--- config.mk ---
export PLATFORM = asap7
export DESIGN_NAME = ptp_a_rx
export DESIGN_NICKNAME = d
export VERILOG_FILES = /design/src/rtl/ptp_a_rx.sv
export SDC_FILE = /design/constraint.sdc
export NUM_CORES = 1
export LEC_CHECK = 0
export BUFFER_PORTS_ARGS = -buffer_cell BUFx2_ASAP7_75t_R
export CAP_MARGIN = 15
export CELL_PAD_IN_SITES_DETAIL_PLACEMENT = 0
export CELL_PAD_IN_SITES_GLOBAL_PLACEMENT = 1
export CORE_MARGIN = 2.5
export CORE_UTILIZATION = 46
export CORNER = WC
export DETAILED_ROUTE_END_ITERATION = 16
export PLACE_DENSITY_LB_ADDON = 0.1
export SLEW_MARGIN = 5
export SYNTH_ARGS = -nofsm -noshare
export SYNTH_HDL_FRONTEND = slang
export SYNTH_SLANG_ARGS = --single-unit
--- constraint.sdc ---
# times in ps, capacitances in fF
create_clock -name clk_i -period 410 [get_ports clk_i]
set_input_delay 61.5 -clock clk_i [delete_from_list [all_inputs] [get_ports clk_i]]
set_output_delay 61.5 -clock clk_i [all_outputs]
set_load 10 [all_outputs]
--- src/rtl/ptp_a_rx.sv ---
// ptp_a_rx: host-to-core deserialiser; assembles strobed 8-bit or 1-bit units MSB-first into a word
// and delivers it over a valid/ready handshake with a sticky overrun flag.
module ptp_a_rx #(
  parameter int WORD_WIDTH = 32
) (
  input  logic                  clk_i,
  input  logic                  reset_i,
  input  logic                  control_i,
  input  logic                  serialise_i,
  input  logic [7:0]            value_i,
  input  logic                  ready_i,
  output logic [WORD_WIDTH-1:0] word_o,
  output logic                  valid_o,
  output logic                  overrun_o,
  output logic [5:0]            count_o
);
  typedef enum logic {EMPTY, FULL} state_t;
  logic                  ctl_s1_q, ctl_s2_q, ctl_s3_q;
  logic [7:0]            val_s1_q, val_s2_q;
  logic                  ser_q;
  logic [WORD_WIDTH-1:0] sh_q, sh_d, word_q, word_d;
  logic [5:0]            cnt_q, cnt_d, last;
  state_t                st_q, st_d;
  logic                  ovr_q, ovr_d;
  logic                  strobe, mode_chg, take, done;
  // A strobe arriving in the same cycle as a mode change is dropped along with the partial word.
  always_comb begin
    mode_chg = serialise_i != ser_q;
    strobe   = ctl_s2_q & ~ctl_s3_q;
    take     = strobe & ~mode_chg;
    last     = serialise_i ? 6'(WORD_WIDTH - 1) : 6'(WORD_WIDTH / 8 - 1);
    done     = take && (cnt_q == last);
    sh_d     = mode_chg ? '0 : !take ? sh_q :
               serialise_i ? {sh_q[WORD_WIDTH-2:0], val_s2_q[0]} : {sh_q[WORD_WIDTH-9:0], val_s2_q};
    cnt_d    = mode_chg ? '0 : !take ? cnt_q : done ? '0 : cnt_q + 6'd1;
    st_d     = st_q;
    word_d   = word_q;
    ovr_d    = ovr_q;
    if (done && (st_q == EMPTY || ready_i)) begin
      st_d   = FULL;
      word_d = sh_d;
    end else if (done) begin
      ovr_d  = 1'b1;
    end else if (st_q == FULL && ready_i) begin
      st_d   = EMPTY;
    end
  end
  always_ff @(posedge clk_i) begin
    if (reset_i) begin
      ctl_s1_q <= 1'b0;
      ctl_s2_q <= 1'b0;
      ctl_s3_q <= 1'b0;
      val_s1_q <= '0;
      val_s2_q <= '0;
      ser_q    <= 1'b0;
      sh_q     <= '0;
      cnt_q    <= '0;
      word_q   <= '0;
      st_q     <= EMPTY;
      ovr_q    <= 1'b0;
    end else begin
      ctl_s1_q <= control_i;
      ctl_s2_q <= ctl_s1_q;
      ctl_s3_q <= ctl_s2_q;
      val_s1_q <= value_i;
      val_s2_q <= val_s1_q;
      ser_q    <= serialise_i;
      sh_q     <= sh_d;
      cnt_q    <= cnt_d;
      word_q   <= word_d;
      st_q     <= st_d;
      ovr_q    <= ovr_d;
    end
  end
  assign word_o    = word_q;
  assign valid_o   = st_q == FULL;
  assign overrun_o = ovr_q;
  assign count_o   = cnt_q;
endmodule

=== Word-level counts from Yosys, hierarchy flattened ===
Index checks and enable logic that the tools add are counted.
Widths: inputs -> output; s select.

* Register bits after elaboration: 92
* Input bits: 13
* Output and inout port bits: 40
* Logic and storage cells: 37

* $add $sub $neg: 1
* Equal/unequal tests: 3
* Muxes and demuxes: 8
* Bitwise logic cells: 6
* Reductions and logical operators: 8

{| class="wikitable"
|+ Operator list
! cell !! number
|-
| $mux 32 || 3
|-
| $add 6x1->6 const B || 1
|-
| $eq 6x5->1 || 1
|-
| $mux 6 || 1
|-
| $mux 5 || 1
|-
| $not 1->1 || 4
|-
| $reduce_and 2->1 || 2
|-
| $logic_and 1x1->1 || 3
|-
| $mux 1 || 3
|-
| $and 1x1->1 || 2
|-
| $ne 2x1->1 const B || 1
|-
| $reduce_bool 2->1 || 1
|-
| $reduce_or 2->1 || 1
|-
| $logic_or 1x1->1 || 1
|-
| $ne 1x1->1 || 1
|}

=== Depth between registers and ports, before layout ===
Gate-level depths: netlist of run 1.

* Depth after elaboration: 7
* Depth in mapped cells: 7
* Gate-level depth less buffers: 4

=== Least setup slack after synthesis of run 1 ===
OpenSTA, ideal clock, no wires.

* Path type: register to register
* Start: register ctl_s2_q
* End: register cnt_q[5] (netlist: count_o[5])
* Library setup time: 28.3 ps
* Arrival: 367.1 ps
* Required time: 381.7 ps
* Slack: 14.6 ps
* Stages on the path, launching flop included: 6
* Buffers on the path: 1
* Period minus slack after synthesis: 395.4 ps
* Cells stage by stage: DFFHQNx1 INVx1 BUFx2 AND5x1 AND4x1 OA21x2

* Cells in the longest elaborated chain, start to end: 4

{| class="wikitable"
|+ RTL lines
! element !! RTL line !! RTL
|-
| from (decl) || 18 || <nowiki>logic ctl_s1_q, ctl_s2_q, ctl_s3_q;</nowiki>
|-
| from (signal assigned) || 63 || <nowiki>ctl_s2_q <= ctl_s1_q;</nowiki>
|-
| $and 1x1->1 * || 29 || <nowiki>strobe = ctl_s2_q & ~ctl_s3_q;</nowiki>
|-
| $and 1x1->1 * || 30 || <nowiki>take = strobe & ~mode_chg;</nowiki>
|-
| $logic_and 1x1->1 || 32 || <nowiki>done = take && (cnt_q == last);</nowiki>
|-
| $mux 6 || 35 || <nowiki>cnt_d = mode_chg ? '0 : !take ? cnt_q : done ? '0 : cnt_q + 6'd1;</nowiki>
|-
| to (signal assigned) || 69 || <nowiki>cnt_q <= cnt_d;</nowiki>
|-
| to (decl) || 22 || <nowiki>logic [5:0] cnt_q, cnt_d, last;</nowiki>
|}

Every way passes the cells marked *; elsewhere a longest branch is shown, timed or not.
A chain may end at the register's enable or synchronous reset.

=== Worst setup path in the final report of run 1 ===
* Start: register ser_q
* End: register word_q[17] (netlist: word_o[17])

* Cells in the longest elaborated chain, start to end: 5
* Elaborated cells between the ends (all ways): 7
* Classes of those cells: eq/ne (1); mux (2); bitwise (2); reduce/logical (2)

{| class="wikitable"
|+ RTL lines
! element !! RTL line !! RTL
|-
| from (decl) || 20 || <nowiki>logic ser_q;</nowiki>
|-
| from (signal assigned) || 67 || <nowiki>ser_q <= serialise_i;</nowiki>
|-
| $ne 1x1->1 * || 28 || <nowiki>mode_chg = serialise_i != ser_q;</nowiki>
|-
| $not 1->1 || 30 ||
|-
| $and 1x1->1 || 30 ||
|-
| $mux 32 or $logic_and 1x1->1 (tied branches) || 33, 32 ||
|-
| $mux 32 or $logic_and 1x1->1 (tied branches) || 33, 39 ||
|-
| to (signal assigned) || 70 || <nowiki>word_q <= word_d;</nowiki>
|-
| to (decl) || 21 || <nowiki>logic [WORD_WIDTH-1:0] sh_q, sh_d, word_q, word_d;</nowiki>
|}

Marked as above.

==> results_dict.tcl, run 1 <==
set metrics [dict create \
    run_status "complete, no violations" \
    grt_pass1_wl_um 1790 \
    fmax_mhz 2490 \
    detail-route-antenna-nets 0 \
    crit_path_end_kind "register" \
    synth_top_area_frac 0.452 \
    cp.arrival_ps 494 \
    start_kind "register" \
    vias_per_cell 6.42 \
    nets 527 \
    cts_buffers 9 \
    fin_util 0.527 \
    rsz0062_at_grt "yes" \
    n_antenna_cell 0 \
    yosysTopAreaCell "DFFHQNx1" \
    cp_max_fo 14 \
    multi_input_area_um2 24.2 \
    path_cells "XNOR2x1 > OR5x2 > BUFx3 > OA211x2 > AO21x1" \
    wl_m2_um 487 \
    cp_top_family "simple AND/OR/NAND/NOR gates" \
    min_period_over_period 0.980 \
    hold_violations 0 \
    drt_iter0_drc 108 \
    leakage_nw 916 \
    gr-usage-m2 0.117 \
    ios 53 \
    synth.cell_area_um2 59.4 \
    final-seq-area_um2 26.8 \
    cts_htree_levels 3 \
    drive_gt1_frac 0.364 \
    stdcell_area_um2 65.9 \
    path_buf_inv 1 \
    drv_slew 0 \
    yosys_warnings 1 \
    clockBufferDepth 2 \
    use_m4 0.0271 \
    hpwl_um 821 \
    ys_seq_area_frac 0.452 \
    power_uw 398 \
    gr-max-usage-layer "M2" \
    crit_type "reg2reg" \
    maxCapViolCount 0 \
    use_m3 0.0926 \
    postSynthCellCount 480 \
    cts.sinks 92 \
    cts_tree "built" \
    via_count 3858 \
    die_h_um 16.4 \
    postPlaceCellArea_um2 62.7 \
    start_util 0.475 \
    grt_max_degree 37 \
    yosysMostFrequentCell "AO21x1" \
    fillers 713 \
    gp_congestion 0.536 \
    slowest_delay_ps 102 \
    fin_skew_ps 5.92 \
    drt_pass1_iterations 4 \
    syn_nets 493 \
    critPathRequiredTime_ps 503 \
    port_buffers 52 \
    wirelength_um 1150 \
    critical_path.slowest_cell "OR5x2" \
    die_w_um 16.4 \
    hold_path_class "in2reg" \
    synth_common_cells "AO21x1, DFFHQNx1, INVx1" \
    dr_wl_m4_um 119 \
    min_period_ps 402 \
    synth_seq_cells 92 \
    m3_length_um 490 \
    synthTopCellsByArea "DFFHQNx1, AO21x1, OA211x2, BUFx2, NOR2x1" \
    drc 0 \
    worst_pin_slew_ps 181 \
    avgSynthCellArea_um2 0.124 \
    dieArea_um2 268 \
    async_flop_share 0 \
    grt_pass1_vias 3527 \
    core-area_um2 125 \
    setup_viol 0 \
    ys.flop_type "DFFHQNx1" \
    wire_per_inst_um 1.91 \
    synth_cell_type_count 27 \
    rows 41 \
    slew_headroom 0.434 \
    insertion_delay_ps 95 \
    worst_ir_drop_vdd_uv 3570 \
    area_delta_synth_final_pct 10.9 \
    overflow 0 \
    grt.total_usage 0.0525 \
    cts-root-buf "BUFx4" \
    fin_hold_ws_ps 16.1 \
    powerDensity_nw_per_um2 6040 \
    cts.clk_slew.worst_paths_ps 40 \
]
[worst reg2reg max path, stage delays in order (launching register included)]
cell and delay (ps):
DFFHQNx1 97, XNOR2x1 50, OR5x2 102, BUFx3 53
OA211x2 63, AO21x1 35
[through the flow]
stage          setup TNS (ps)  worst slack [ps]  instances
5_1_grt               -0.0940           -0.0940        601
3_5_place_dp                0              11.2        574
2_1_floorplan               0              14.6        480
4_1_cts                     0              5.76        600
6_report                    0              8.21        601
3_3_place_gp                0              15.6        574
[sequential cells by signal, indices dropped and copies added (netlist names)]
name,flops
ser_q,1
val_s1_q,8
ctl_s2_q,1
ctl_s3_q,1
valid_o,1
val_s2_q,8
sh_q,32
ctl_s1_q,1
count_o,6
word_o,32
overrun_o,1
[routing by layer]
| metal | part of all wire | up-vias |
|---|---|---|
| M6 | 0 | 0 |
| M4 | 0.10 | 35 |
| M1 | - | 1627 |
| M3 | 0.43 | 173 |
| M7 | 0 | - |
| M2 | 0.42 | 2023 |
| M5 | 0.044 | 0 |
[layout make-up]
cell class	instances	area share
Clock buffer	16	0.0352
Inverter	77	0.0513
Timing Repair Buffer	88	0.103
Multi-Input combinational cell	246	0.367
Tap cell	82	0.0363
Sequential cell	92	0.407
[kinds of logic (layout without fill, tap and decap cells)]
group                     Yosys count  count (layout)  share of synthesized area
AOI/OAI and AO/OA                 169             169                      0.286
xor gates and xnor gates            2               2                    0.00565
buffers and inverters             142             181                      0.141
DFF                                92              92                      0.452
and+or+nand+nor                    75              75                      0.116
[power by group]
group          leakage, nW  internal [mW]  switching (mW)
combinational          635         0.0133          0.0161
clock                 43.1         0.0843          0.0689
sequential             238          0.212         0.00229
[repair_timing]
item	CTS	global route
endpoints found under the hold margin	10	0
setup endpoints to repair	0	17
setup buffers	0	1
gates resized for setup	0	1
hold buffers	10	0
[worst paths after layout]
path	endpoint	depth (start not counted)	slack, ps	start
worst max-delay path	word_o[17]	5	8	ser_q
worst min-delay path	val_s1_q[2]	3	16	value_i[2]
worst max register to register	word_o[17]	5	8	ser_q
worst min register to register	val_s2_q[2]	1	68	val_s1_q[2]
[layout by cell type (no fill, tap or decap), types with 2 or more instances in the layout]
cell type and instances:
NAND2x1 2, INVx1 76, BUFx2 76, AND2x2 13, AO21x1 95, OA21x2 4
OR4x1 4, AND3x1 3, BUFx10 3, AND4x1 3, AOI21x1 3, OAI21x1 2
BUFx6f 3, BUFx3 8, BUFx4f 4, NOR2x1 44, OA211x2 63, BUFx4 9
DFFHQNx1 92
(Power assumes the default switching activity.)
==> run 2: changes to the inputs <==
ABC_AREA = 1   (was unset)
CORE_UTILIZATION = 47   (was 46)
==> run 2 against run 1 <==
Die area up 2.8%; routed wire length down 4.3%; sequential share of layout area down 3.0 points; highest routed layer unchanged; power down 0.66%; synthesized cell count down 4.0%; largest cell class is now multi-input combinational cells; clock power down 7%; fmax up 2.5%; critical path depth up 3; sequential power about the same; combinational power up 31%; sequential cell count unchanged; cell count up 2.5%.
==> results_dict.tcl, run 2 <==
set metrics [dict create \
    hold_path_class "in2reg" \
    leakage_nw 927 \
    n_antenna_cell 0 \
    yosysMostFrequentCell "DFFHQNx1" \
    die_w_um 16.6 \
    wl_m2_um 447 \
    synth.cell_area_um2 63.2 \
    dieArea_um2 275 \
    critPathRequiredTime_ps 502 \
    synth_common_cells "DFFHQNx1, AND2x2, NOR2x1" \
    start_kind "register" \
    cts_tree "built" \
    cts-root-buf "BUFx4" \
    avgSynthCellArea_um2 0.137 \
    drc 0 \
    fin_cells 616 \
    worst_ir_drop_vdd_uv 2100 \
    postSynthCellCount 461 \
    nets 540 \
    min_period_ps 392 \
    tns_ps 0 \
    cts.clk_slew.worst_paths_ps 41 \
    ys_seq_area_frac 0.425 \
    post-cts-setup-buffers 0 \
    hpwl_um 824 \
    slew_headroom 0.485 \
    setup_viol 0 \
    grt.total_usage 0.0506 \
    overflow 0 \
    drv_slew 0 \
    core-area_um2 130 \
    async_flop_share 0 \
    die_h_um 16.6 \
    drive_gt1_frac 0.395 \
    cts_htree_levels 3 \
    path_cells "BUFx2 > NAND2x1 > AOI21x1 > NAND2x2 > NOR3x2 > BUFx6f > NOR2x1 > NOR2x2" \
    final_common_cell "DFFHQNx1" \
    via_count 3771 \
    detail-route-antenna-nets 0 \
    drt_pass1_iterations 4 \
    dr_wl_m4_um 76 \
    clockBufferDepth 2 \
    dp.cells 591 \
    fin_skew_ps 7.52 \
    vias_per_cell 6.12 \
    run_status "complete, no violations" \
    cp.arrival_ps 484 \
    crit_type "reg2reg" \
    hold_violations 0 \
    fmax_mhz 2550 \
    critical_path.slowest_cell "DFFHQNx1" \
    synth_top_area_frac 0.425 \
    slowest_delay_ps 104 \
    worst_pin_slew_ps 165 \
    cp_max_fo 19 \
    final_cell_mix "DFFHQNx1, BUFx2, AND2x2" \
    grt_max_degree 29 \
    wire_per_inst_um 1.78 \
    maxCapViolCount 0 \
    synth_seq_cells 92 \
    min_period_over_period 0.956 \
    rows 42 \
    cts.sinks 92 \
    wirelength_um 1100 \
    port_buffers 52 \
    powerDensity_nw_per_um2 5550 \
    gp_congestion 0.531 \
    yosysTopAreaCell "DFFHQNx1" \
    yosys_warnings 1 \
    synthTopCellsByArea "DFFHQNx1, AND2x2, NOR2x1, OAI22x1, OAI21x1" \
    rsz0062_at_grt "no" \
    fillers 707 \
    grt_pass1_vias 3671 \
    drt_iter0_drc 127 \
    ys.flop_type "DFFHQNx1" \
    cts_buffers 9 \
    m3_length_um 536 \
    crit_path_end_kind "register" \
    syn_nets 474 \
    grt_pass1_wl_um 1810 \
    area_delta_synth_final_pct 12.7 \
    ios 53 \
    insertion_delay_ps 97 \
    start_util 0.484 \
    synth_cell_type_count 28 \
]
run 2: changes by cell type after synthesis, sizes merged, moves of 4 or more:
cell / previous run / this run
OA211: 63 / 0
AO21: 95 / 34
AND2: 13 / 70
NOR2: 45 / 89
BUF: 65 / 26
OAI21: 2 / 34
OAI22: 0 / 28
INV: 77 / 53
AOI21: 3 / 9
NAND2: 2 / 8
OR4: 4 / 0
run 2: logic make-up after synthesis:
kind of cell | after synthesis | synth area share
and+or+nand+nor | 175 | 0.276
AOI/OAI and AO/OA | 112 | 0.204
DFF | 92 | 0.425
buffers and inverters | 79 | 0.0877
xor gates and xnor gates | 3 | 0.00762
run 2: cell type report:
class                      count  area, um2  area share
clock buffer                  15       2.07      0.0291
multi-input combinational    290       30.9       0.434
inverter                      53       2.49      0.0350
sequential                    92       26.8       0.377
tap                           84       2.45      0.0344
clock inverter                 1     0.0729     0.00102
timing repair buffer          81       6.40      0.0899
run 2: final timing paths:
kind / start / slack [ps] / cells past startpoint / to
worst max register to register: count_o[3] / 18 / 8 / word_o[8]
worst min register to register: val_s1_q[3] / 67 / 1 / val_s2_q[3]
worst min-delay path: value_i[7] / 17 / 3 / val_s1_q[7]
worst max-delay path: count_o[3] / 18 / 8 / word_o[8]
run 2: report_power, final:
part / internal [mW] / switching (mW)
Clock: 0.0755 / 0.0678
Sequential: 0.211 / 0.00162
Combinational: 0.0160 / 0.0229
run 2: metrics by stage:
stage          hold slack (ps)  power (mW)  setup slack, ps  instance area [um2]   util
2_1_floorplan             56.8       0.256             2.42                 63.2      -
3_3_place_gp              71.8       0.260             22.2                 68.3  0.524
3_5_place_dp              72.1       0.260             16.2                 68.3  0.524
4_1_cts                   13.5       0.398             9.93                 71.1  0.545
5_1_grt                   8.60       0.407             5.85                 71.2  0.546
6_report                  17.4       0.395             18.1                 71.2  0.546
run 2: repair_timing:
item,CTS,global route
hold endpoints to repair,9,0
resized for setup,0,1
endpoints found under the setup margin,0,10
hold buffers,9,0
run 2: routing by layer:
layer / GRT usage / share of wire / vias to the layer above
M1: - / - / 1588
M2: 0.105 / 0.41 / 2016
M3: 0.100 / 0.49 / 124
M4: 0.0209 / 0.069 / 43
M5: 0.0194 / 0.035 / 0
M6: 0 / 0 / 0
M7: 0 / 0 / -
run 2: worst max-delay path, delay by kind of cell, from the launching register on:
kind            cells  cell delay (ps)
buf+inv             2               98
compound gates      1               27
flops               1              104
simple gates        5              143
